$ cat config.mk
export PLATFORM = ihp-sg13g2
export DESIGN_NAME = spi_master
export DESIGN_NICKNAME = d
export VERILOG_FILES = /design/src/rtl/spi_master.sv
export SDC_FILE = /design/constraint.sdc
export NUM_CORES = 1
export LEC_CHECK = 0
export BUFFER_PORTS_ARGS = -buffer_cell sg13g2_buf_2
export CORE_AREA = 20 20 119 122
export DETAILED_ROUTE_END_ITERATION = 10
export DIE_AREA = 0 0 139 142
export PLACE_DENSITY_LB_ADDON = 0.05
export SYNTH_ARGS = -nofsm -noshare
export SYNTH_HDL_FRONTEND = slang
export SYNTH_SLANG_ARGS = --single-unit
$ cat constraint.sdc
create_clock -name clock_in -period 3.05 [get_ports clock_in]
set_clock_uncertainty 0.05 [all_clocks]
set_input_delay 0.1525 -clock clock_in [delete_from_list [all_inputs] [get_ports clock_in]]
set_output_delay 0.1525 -clock clock_in [all_outputs]
set_load 0.02 [all_outputs]
$ cat src/rtl/spi_master.sv
// SPI master, mode 0 (sclk idles low, data sampled on rising sclk), MSB first.
// One 8-bit transfer per accepted start. The frame is SETUP, SHIFT and HOLD, and
// cs_n stays low for 18*CLK_DIV clock_in cycles. done pulses for one cycle when
// the frame ends.
// Optional build macro SPI_MASTER_LOOPBACK_EN: the receive path samples the
// internal mosi bit instead of the miso pin. The external pins are unchanged.
module spi_master #(
  parameter int CLK_DIV = 4
) (
  input  logic       clock_in,
  input  logic       rst_n,
  input  logic       start,
  input  logic [7:0] tx_data,
  output logic [7:0] rx_data,
  output logic       busy,
  output logic       done,
  output logic       sclk,
  output logic       cs_n,
  output logic       mosi,
  input  logic       miso
);

  typedef enum logic [2:0] {
    ST_IDLE  = 3'd0,
    ST_SETUP = 3'd1,
    ST_SHIFT = 3'd2,
    ST_HOLD  = 3'd3,
    ST_DONE  = 3'd4
  } state_t;

  // Last divider count of a phase; every phase lasts CLK_DIV cycles.
  localparam logic [7:0] DIV_LAST = 8'(CLK_DIV - 1);

  state_t     r_state;
  state_t     w_state_next;
  logic [7:0] r_div;
  logic [2:0] r_bit;
  logic [7:0] r_tx_shift;
  logic [7:0] r_rx_shift;
  logic [7:0] r_rx_data;
  logic       r_sclk;

  logic       w_phase_end;
  logic       w_accept;
  logic       w_rise;
  logic       w_fall;
  logic       w_active;
  logic       w_mosi;
  logic       w_rx_bit;

  assign w_phase_end = (r_div == DIV_LAST);
  // A new request is taken while idle and also in the DONE cycle. This allows
  // back-to-back frames with cs_n high for exactly one cycle.
  assign w_accept    = start && ((r_state == ST_IDLE) || (r_state == ST_DONE));
  assign w_active    = (r_state == ST_SETUP) || (r_state == ST_SHIFT) || (r_state == ST_HOLD);
  // mosi shows the top of the shift register during the frame. It drives 0 otherwise.
  assign w_mosi      = w_active ? r_tx_shift[7] : 1'b0;

`ifdef SPI_MASTER_LOOPBACK_EN
  logic w_unused_miso;
  assign w_unused_miso = miso;
  assign w_rx_bit      = w_mosi;
`else
  assign w_rx_bit      = miso;
`endif

  assign busy    = w_active;
  assign done    = (r_state == ST_DONE);
  assign cs_n    = ~w_active;
  assign sclk    = r_sclk;
  assign mosi    = w_mosi;
  assign rx_data = r_rx_data;

  // State register; reset returns to IDLE immediately and aborts any frame.
  always_ff @(posedge clock_in) begin
    if (!rst_n) begin
      r_state <= ST_IDLE;
    end else begin
      r_state <= w_state_next;
    end
  end

  // Next state and the sclk edge strobes for this cycle.
  always_comb begin
    w_state_next = r_state;
    w_rise       = 1'b0;
    w_fall       = 1'b0;
    case (r_state)
      ST_IDLE: begin
        if (start) w_state_next = ST_SETUP;
      end
      ST_SETUP: begin
        // Leaving SETUP raises sclk for the first bit.
        if (w_phase_end) begin
          w_state_next = ST_SHIFT;
          w_rise       = 1'b1;
        end
      end
      ST_SHIFT: begin
        if (w_phase_end) begin
          if (r_sclk) begin
            w_fall = 1'b1;
          end else if (r_bit == 3'd0) begin
            // The low phase of bit 0 is complete, so do not start a ninth bit.
            w_state_next = ST_HOLD;
          end else begin
            w_rise = 1'b1;
          end
        end
      end
      ST_HOLD: begin
        if (w_phase_end) w_state_next = ST_DONE;
      end
      ST_DONE: begin
        w_state_next = start ? ST_SETUP : ST_IDLE;
      end
      default: begin
        w_state_next = ST_IDLE;
      end
    endcase
  end

  // Datapath: divider, bit counter, sclk, both shift registers and the rx result.
  always_ff @(posedge clock_in) begin
    if (!rst_n) begin
      r_div      <= 8'd0;
      r_bit      <= 3'd0;
      r_tx_shift <= 8'd0;
      r_rx_shift <= 8'd0;
      r_rx_data  <= 8'd0;
      r_sclk     <= 1'b0;
    end else begin
      // The divider restarts at each state entry and at each sclk toggle.
      if ((w_state_next != r_state) || w_rise || w_fall) begin
        r_div <= 8'd0;
      end else if (w_active) begin
        r_div <= r_div + 8'd1;
      end

      if (w_accept) begin
        r_tx_shift <= tx_data;
        r_rx_shift <= 8'd0;
        r_bit      <= 3'd7;
      end

      // Rising sclk: sample the receive bit, and move to the next bit after the first.
      if (w_rise) begin
        r_sclk     <= 1'b1;
        r_rx_shift <= {r_rx_shift[6:0], w_rx_bit};
        if (r_state == ST_SHIFT) r_bit <= r_bit - 3'd1;
      end

      // Falling sclk: present the next mosi bit. Bit 0 holds until the frame ends.
      if (w_fall) begin
        r_sclk <= 1'b0;
        if (r_bit != 3'd0) r_tx_shift <= {r_tx_shift[6:0], 1'b0};
      end

      if ((r_state == ST_HOLD) && (w_state_next == ST_DONE)) begin
        r_rx_data <= r_rx_shift;
      end
    end
  end

endmodule

==> results of run 1 <==
logic make-up (layout without fill, tap and decap cells):
| family | after synthesis | in the layout | synth area share, % |
|---|---|---|---|
| and+or+nand+nor | 111 | 111 | 28.3 |
| AOI/OAI and AO/OA | 34 | 34 | 9.88 |
| other | 1 | 39 | 0.193 |
| buffers and inverters | 19 | 55 | 3.86 |
| xor gates and xnor gates | 7 | 7 | 2.70 |
| DFF | 39 | 39 | 50.7 |
| muxes | 9 | 9 | 4.34 |
worst max-delay path, cell delays in order, from the launching register on:
cell and delay, ns:
dfrbpq_1 0.21, or4_1 0.27, or3_2 0.24, buf_1 0.16
o21ai_1 0.36, nor2_1 0.11
worst min path at each step:
stage | depth (start not counted) | slack [ns] | end
final | 3 | 0.07 | r_tx_shift[0]
after global placement | 2 | 0.24 | rx_data[6]
after detailed placement | 2 | 0.24 | rx_data[2]
after floorplan | 2 | 0.20 | r_state[1]
after global routing | 3 | 0.06 | r_tx_shift[0]
after CTS | 3 | 0.06 | r_tx_shift[0]
flip-flops by register name, indices dropped and copies added, names as in the netlist:
name and cells:
r_bit 3, r_div 8, r_rx_shift 8, r_state 3, r_tx_shift 8, rx_data 8, sclk 1
area by class of cell:
type	instances	area share [%]
clock inverters	1	0.124
clock buffers	9	2.98
inverters	7	0.868
flip-flops and latches	39	43.5
multi-input cells	161	38.8
repair buffers	38	7.28
tie cells	39	6.45
power groups by stage:
stage	Combinational (mW)	Sequential, mW	Clock (mW)
global route	0.0609	0.712	0.255
detailed placement	0.0534	0.720	0
floorplan	0.0369	0.718	0
finish	0.0530	0.711	0.227
CTS	0.0537	0.711	0.236
global placement	0.0534	0.720	0
metrics by stage:
stage | power, mW | worst slack (ns) | instances | instance area, um^2 | utilization, %
finish | 0.991 | 1.53 | 294 | 4390 | 45.4
global route | 1.03 | 1.35 | 294 | 4390 | 45.4
CTS | 1.00 | 1.50 | 294 | 4390 | 45.4
detailed placement | 0.773 | 1.52 | 284 | 4250 | 44.0
global placement | 0.773 | 1.52 | 284 | 4250 | 44.0
floorplan | 0.755 | 1.87 | 258 | 4040 | -
cell usage in the layout, fill, tap and decap left out, types with 5 or more instances in the layout:
master    count
buf_4         9
nand2_1      13
dfrbpq_1     39
nand3_1       5
and2_1       23
xnor2_1       6
mux2_1        9
a21oi_1      16
nand2b_1     10
a221oi_1     10
o21ai_1       6
and3_1        8
tiehi        39
buf_1        14
buf_2        24
nor3_1       18
inv_1         8
nor2_1       11
routing by layer:
| layer | share of wire, % | GRT usage, % | vias up |
|---|---|---|---|
| Metal5 | 0.11 | 0 | - |
| Metal3 | 47 | 7.57 | 22 |
| Metal4 | 1.1 | 0 | 2 |
| Metal1 | - | - | 907 |
| Metal2 | 51 | 11.7 | 688 |
==> flow_summary.yaml, run 1 <==
global_routing:
  grt_pass1_wl_um: 10400
  grt_pass1_vias: 1726
  overflow: 0
  grt_max_degree: 9
  grtUsageTotal_pct: 4.69
  antenna_found_initial: 0
setup_path:
  reg2reg_depth: 5
  critPathArrivalTime_ns: 1.57
  rrSetupSlack_ns: 1.53
  worstPathRequired_ns: 3.10
  crit_fanout: 8
  timing.rr.end: "r_div[0]"
  path_class: "reg -> reg"
  endpoint_kind: "register"
  r2r-start: "r_div[3]"
  crit_path_start_kind: "register"
  crit_start: "r_div[3]"
  critical_path.endpoint: "r_div[0]"
clock_tree:
  clockBufferDepth: 2
  cts-buffers-inserted: 9
  tritoncts: "done"
  clock-sinks: 39
  htreeDepth: 3
  cts_hold_buffers: 0
  post-cts-setup-buffers: 0
  clkTransAtPathRegs_ns: 0.04
  cts_resized: 0
  insertion_delay_ns: 0.23
  cts-root-buf: "buf_4"
status:
  status: "completed"
drt:
  wl_metal4_um: 67
  drtIter0Drc: 90
  ant_nets: 0
  post_drt_wl_per_cell_um: 20.7
  wl_metal3_um: 2880
  wl_metal2_um: 3130
  totalWireLength_um: 6090
  via_per_inst: 5.51
  drc: 0
  drtPass1Iterations: 4
  vias: 1619
yosys:
  synth_top_cells_by_count: "39 x dfrbpq_1, 23 x and2_1, 18 x nor3_1"
  avgSynthCellArea_um2: 17.1
  synth_area_leaders: "dfrbpq_1 51%, and2_1 5.5%, mux2_1 4.3%, nor3_1 4.3%, a21oi_1 3.9%"
  post-synth-top-count-cell: "dfrbpq_1"
  synthDominantAreaCellType: "dfrbpq_1"
  ys_seq_elements: 39
  synthDominantCellAreaShare_pct: 50.7
  yosys_warnings: 1
  synth_seq_area_share_pct: 50.7
  synthCells: 220
  synth_ff_type: "dfrbpq_1"
  ys_types: 33
  syn_area_mm2: 0.00376
power:
  p_sw_mw: 0.157
  switching_share_pct: 15.8
  pwr-share-seq_pct: 71.8
  combinationalPowerShare_pct: 5.4
  peakVddDrop_mv: 1.79
  power.leakage_nw: 341
  powerDensity_mw_per_mm2: 226
  cellInternalPower_mw: 0.834
  clock_power_share_pct: 22.9
layout:
  nets: 307
  area_delta_synth_final_pct: 16.6
  drive_gt1_share_pct: 12.9
  multi_input_area_mm2: 0.00170
  seqCellArea_mm2: 0.00191
  num-fill-cells: 605
  diodes: 0
sta:
  drv_fanout: 0
  rsz0062_at_grt: "no"
  fmax_ghz: 0.658
  hold_ws_ns: 0.0716
  finalSetupTns_ns: 0
  post-route-period-util_pct: 49.8
  worst_pin_slew_ns: 0.395
  slew_headroom_pct: 84.3
  finalMaxSlewViolations: 0
  layout_min_cycle_time_ns: 1.52
  hold_violations: 0
  finalSetupViolCount: 0
placement:
  post-dp-hpwl_um: 4580
  gp_congestion: 0.487
  io_buffers: 24
hold_path:
  hold_path_class: "in -> reg"
  min_from: "tx_data[0]"
floorplanning:
  die_h_um: 142
  num_rows: 26
  die-area_mm2: 0.0197
  taps: 0
  io_pins: 25
  core_mm2: 0.00967
  die_w_um: 139
  start_util_pct: 38.9
flow_run:
  cap_viol_max_count: 0
Power figures use the tool's default switching activity.
==> run 2: changes to the inputs <==
==> constraint.sdc (replaced) <==
create_clock -name clock_in -period 1.55 [get_ports clock_in]
set_clock_uncertainty 0.05 [all_clocks]
set_input_delay 0.0775 -clock clock_in [delete_from_list [all_inputs] [get_ports clock_in]]
set_output_delay 0.0775 -clock clock_in [all_outputs]
set_load 0.02 [all_outputs]
==> run 2 against run 1 <==
Global-route usage hardly changed. Routed wire length is 2.6% higher. Cell count is 1.7% higher. Die area stayed put. First-iteration DRC count is 44% lower. Via count is 2.0% higher. Register-to-register slack worse by 1.3 ns. Utilization is 0.47 points higher. Final area is 1.0% higher. Combinational power is 100% higher. Sequential share of layout area is 0.45 points lower. Setup slack worse by 1.3 ns.
==> flow_summary.yaml, run 2 (synthesis gave the netlist of run 1 again) <==
drt:
  ant_nets: 0
  post_drt_wl_per_cell_um: 20.9
  totalWireLength_um: 6250
  drtPass1Iterations: 4
  vias: 1651
  via_per_inst: 5.52
  drc: 0
  drtIter0Drc: 50
clock_tree:
  htreeDepth: 3
  tritoncts: "done"
  cts-root-buf: "buf_4"
  insertion_delay_ns: 0.23
  cts-buffers-inserted: 9
  post-cts-setup-buffers: 0
  clockBufferDepth: 2
  clkTransAtPathRegs_ns: 0.04
  clock-sinks: 39
global_routing:
  grt_pass1_wl_um: 10200
  grt_max_degree: 9
  grtUsageTotal_pct: 4.65
  grt_pass1_vias: 1798
  overflow: 0
  antenna_found_initial: 0
setup_path:
  worstPathRequired_ns: 1.61
  cpMaxStageDelayCell: "or4_1"
  slowest_delay_ns: 0.27
  path_class: "reg -> reg"
  crit_chain: "or4_1 > or3_2 > a21oi_2 > mux2_1"
  endpoint_kind: "register"
  crit_path_start_kind: "register"
  crit_fanout: 8
  critPathArrivalTime_ns: 1.40
placement:
  place_area_mm2: 0.00428
  io_buffers: 24
  post-dp-hpwl_um: 4610
  gp_congestion: 0.487
power:
  powerDensity_mw_per_mm2: 440
  p_sw_mw: 0.308
  peakVddDrop_mv: 2.38
  clock_power_share_pct: 22.8
  combinationalPowerShare_pct: 5.5
  switching_share_pct: 15.8
  p_total_mw: 1.95
  power.leakage_nw: 340
  pwr-share-seq_pct: 71.7
  cellInternalPower_mw: 1.64
layout:
  diodes: 0
  area_delta_synth_final_pct: 17.8
  layout_common_cells: "39 x dfrbpq_1, 39 x tiehi, 24 x buf_2"
  drive_gt1_share_pct: 12.7
  stdcell_area_mm2: 0.00443
  nets: 312
floorplanning:
  num_rows: 26
  core_mm2: 0.00967
  die-area_mm2: 0.0197
  die_w_um: 139
  die_h_um: 142
  io_pins: 25
  start_util_pct: 38.9
  taps: 0
sta:
  finalSetupViolCount: 0
  hold_violations: 0
  layout_min_cycle_time_ns: 1.34
  finalMaxSlewViolations: 0
  hold_ws_ns: 0.00934
  post-route-period-util_pct: 86.6
  fmax_ghz: 0.745
  rsz0062_at_grt: "no"
  finalSetupTns_ns: 0
  worst_pin_slew_ns: 0.280
  slew_headroom_pct: 88.9
  drv_fanout: 0
hold_path:
  hold_path_class: "in -> reg"
flow_run:
  cap_viol_max_count: 0
status:
  status: "completed"
-- run 2: cell count changes in the layout (fill, tap and decap cells not counted) --
cell,change
buf_1,+4
dlygate4sd3_1,+1
-- run 2: critical path, delay by kind of cell, from the launching register on --
kind,cells,cell delay (ns)
multiplexers,1,0.21
AO/OA/AOI/OAI,1,0.23
AND/OR/NAND/NOR,2,0.52
flip-flops,1,0.20
-- run 2: per-layer routing --
metal | part of all wire [%] | up-vias | global-route usage, % | wire, um
Metal1 | - | 924 | - | -
Metal2 | 52 | 713 | 11.3 | 3280
Metal3 | 47 | 14 | 7.79 | 2950
Metal4 | 0.42 | 0 | 0 | 26
Metal5 | 0 | - | 0 | 0
-- run 2: metrics by stage --
stage / utilization [%] / setup WS (ns) / cells
after floorplan: - / 0.372 / 258
final: 45.9 / 0.208 / 299
after global routing: 45.9 / 0.124 / 299
after global placement: 44.3 / 0.231 / 288
after detailed placement: 44.3 / 0.216 / 288
after CTS: 45.9 / 0.191 / 299
-- run 2: final timing paths --
| check | from | to | slack (ns) | cells past startpoint |
|---|---|---|---|---|
| setup / recovery | r_div[3] | r_rx_shift[1] | 0.21 | 4 |
| hold / removal | start | r_state[0] | 0.009 | 3 |
| setup reg to reg | r_div[3] | r_rx_shift[1] | 0.21 | 4 |
| hold reg to reg | r_rx_shift[4] | rx_data[4] | 0.24 | 2 |
-- run 2: timing repair --
item,4_1_cts,5_1_grt
resized for setup,0,0
hold buffers,1,0
endpoints found under the hold margin,1,0
-- run 2: power groups by stage --
| stage | combinational, mW | sequential [mW] | clock [mW] |
|---|---|---|---|
| 4_1_cts | 0.108 | 1.40 | 0.464 |
| 6_report | 0.108 | 1.40 | 0.444 |
| 5_1_grt | 0.122 | 1.40 | 0.499 |
| 2_1_floorplan | 0.0727 | 1.41 | 0 |
| 3_3_place_gp | 0.105 | 1.42 | 0 |
| 3_5_place_dp | 0.106 | 1.42 | 0 |
-- run 2: layout make-up --
cell class	count	area, um^2
tie	39	283
sequential	39	1910
clock buffer	9	131
multi-input combinational	161	1700
inverter	7	38.1
fill	590	5240
clock inverter	1	5.44
timing repair buffer	43	365
==> run 3: changes to the inputs <==
--- a/config.mk
+++ b/config.mk
@@ -6,10 +6,11 @@
 export NUM_CORES = 1
 export LEC_CHECK = 0
 export BUFFER_PORTS_ARGS = -buffer_cell sg13g2_buf_2
-export CORE_AREA = 20 20 119 122
+export CORE_AREA = 20 20 134 109
 export DETAILED_ROUTE_END_ITERATION = 10
-export DIE_AREA = 0 0 139 142
+export DIE_AREA = 0 0 154 129
 export PLACE_DENSITY_LB_ADDON = 0.05
+export REMOVE_ABC_BUFFERS = 1
 export SYNTH_ARGS = -nofsm -noshare
 export SYNTH_HDL_FRONTEND = slang
 export SYNTH_SLANG_ARGS = --single-unit
==> run 3 against run 2 <==
Global-route usage rose by 0.11 points. Utilization grew 1.3 points. Sequential cell count unchanged. Via count is 0.36% lower. Non-clock buffer count increased by 1. Combinational power barely moved. Hold slack improved by 0.012 ns. Sequential power barely moved. Clock power up 2%. Setup slack improved by 0.017 ns.
==> flow_summary.yaml, run 3 (synthesis gave the netlist of run 1 again) <==
setup_path:
  crit_fanout: 8
  worstPathRequired_ns: 1.61
  rrSetupSlack_ns: 0.23
  endpoint_kind: "register"
  path_class: "reg -> reg"
  reg2reg_depth: 4
  r2r-start: "r_div[5]"
  crit_path_start_kind: "register"
  critPathArrivalTime_ns: 1.39
  timing.rr.end: "r_rx_shift[0]"
layout:
  area_delta_synth_final_pct: 18.5
  multi_input_area_mm2: 0.00170
  utilization_pct: 47.1
  diodes: 0
  num-fill-cells: 575
  layout_common_cells: "39 x dfrbpq_1, 39 x tiehi, 25 x buf_2"
  nets: 313
  drive_gt1_share_pct: 13.3
  stdcell_area_mm2: 0.00446
  seqCellArea_mm2: 0.00191
global_routing:
  grt_max_degree: 9
  antenna_found_initial: 0
  overflow: 0
  grt_pass1_vias: 1843
  grtUsageTotal_pct: 4.76
  grt_pass1_wl_um: 10400
power:
  power.leakage_nw: 327
  p_total_mw: 1.96
  powerDensity_mw_per_mm2: 440
  peakVddDrop_mv: 5.82
status:
  status: "completed"
floorplanning:
  die-area_mm2: 0.0199
  io_pins: 25
  num_rows: 22
  taps: 0
  die_h_um: 129
  core_mm2: 0.00946
  start_util_pct: 39.8
  die_w_um: 154
drt:
  vias: 1645
  drtPass1Iterations: 4
  via_per_inst: 5.48
  drc: 0
  post_drt_wl_per_cell_um: 21.4
  totalWireLength_um: 6430
  drtIter0Drc: 54
  ant_nets: 0
clock_tree:
  cts-root-buf: "buf_4"
  clkTransAtPathRegs_ns: 0.05
  tritoncts: "done"
  clock-sinks: 39
  htreeDepth: 3
  post-cts-setup-buffers: 0
  clockBufferDepth: 2
  cts-buffers-inserted: 9
  insertion_delay_ns: 0.23
sta:
  fmax_ghz: 0.755
  finalMaxSlewViolations: 0
  post-route-period-util_pct: 85.4
  drv_fanout: 0
  rsz0062_at_grt: "no"
  hold_violations: 0
  layout_min_cycle_time_ns: 1.32
  slew_headroom_pct: 87.4
  worst_pin_slew_ns: 0.316
  worst_slack_ns: 0.226
  finalSetupViolCount: 0
  finalSetupTns_ns: 0
placement:
  io_buffers: 24
  post-dp-hpwl_um: 4930
  pre_cts_ws_ns: 0.233
  place_area_mm2: 0.00431
  gp_congestion: 0.498
flow_run:
  cap_viol_max_count: 0
hold_path:
  holdPathEnd: "r_bit[2]"
  hold_path_class: "in -> reg"
  min_from: "rst_n"
  hold-path-cell-count: 3
[run 3: cell types whose count changed in the layout (fill, tap and decap cells not counted), sizes merged]
cell	delta
buf	+1
[run 3: through the flow]
stage / cells / hold slack (ns)
CTS: 300 / 0.0262
finish: 300 / 0.0212
global route: 300 / 0.0330
floorplan: 246 / 0.114
global placement: 289 / 0.229
detailed placement: 289 / 0.223
[run 3: area by class of cell]
type,instances,share of cell area (%)
repair buffers,44,8.75
flip-flops and latches,39,42.8
multi-input cells,161,38.2
clock inverters,1,0.122
clock buffers,9,2.93
tie cells,39,6.35
inverters,7,0.854
[run 3: how the worst max path moves through the flow]
stage / start / to / slack (ns)
global route: r_div[3] / r_tx_shift[1] / 0.11
floorplan: r_state[1] / r_tx_shift[1] / 0.29
CTS: r_div[5] / r_rx_shift[0] / 0.22
finish: r_div[5] / r_rx_shift[0] / 0.23
global placement: r_div[3] / r_rx_shift[0] / 0.25
detailed placement: r_div[3] / r_rx_shift[4] / 0.23
[run 3: worst max-delay path: stages (launching register included)]
cell and delay [ns]:
dfrbpq_1 0.22, or4_1 0.25, or3_2 0.22, a21oi_2 0.24, mux2_1 0.22
[run 3: timing repair]
action,4_1_cts,5_1_grt
hold endpoints to repair,1,0
hold buffers,1,0
resized for setup,0,0
endpoints found under the setup margin,0,0
[run 3: per-layer routing]
metal	vias up	global-route usage [%]	routed length (um)
Metal4	2	0	11
Metal1	922	-	-
Metal2	713	9.79	2930
Metal5	-	0	7
Metal3	8	9.26	3480
[run 3: report_power, final]
group / internal, mW / switching, mW
sequential: 1.39 / 0.0122
combinational: 0.0426 / 0.0684
clock: 0.215 / 0.236
total: 1.64 / 0.316
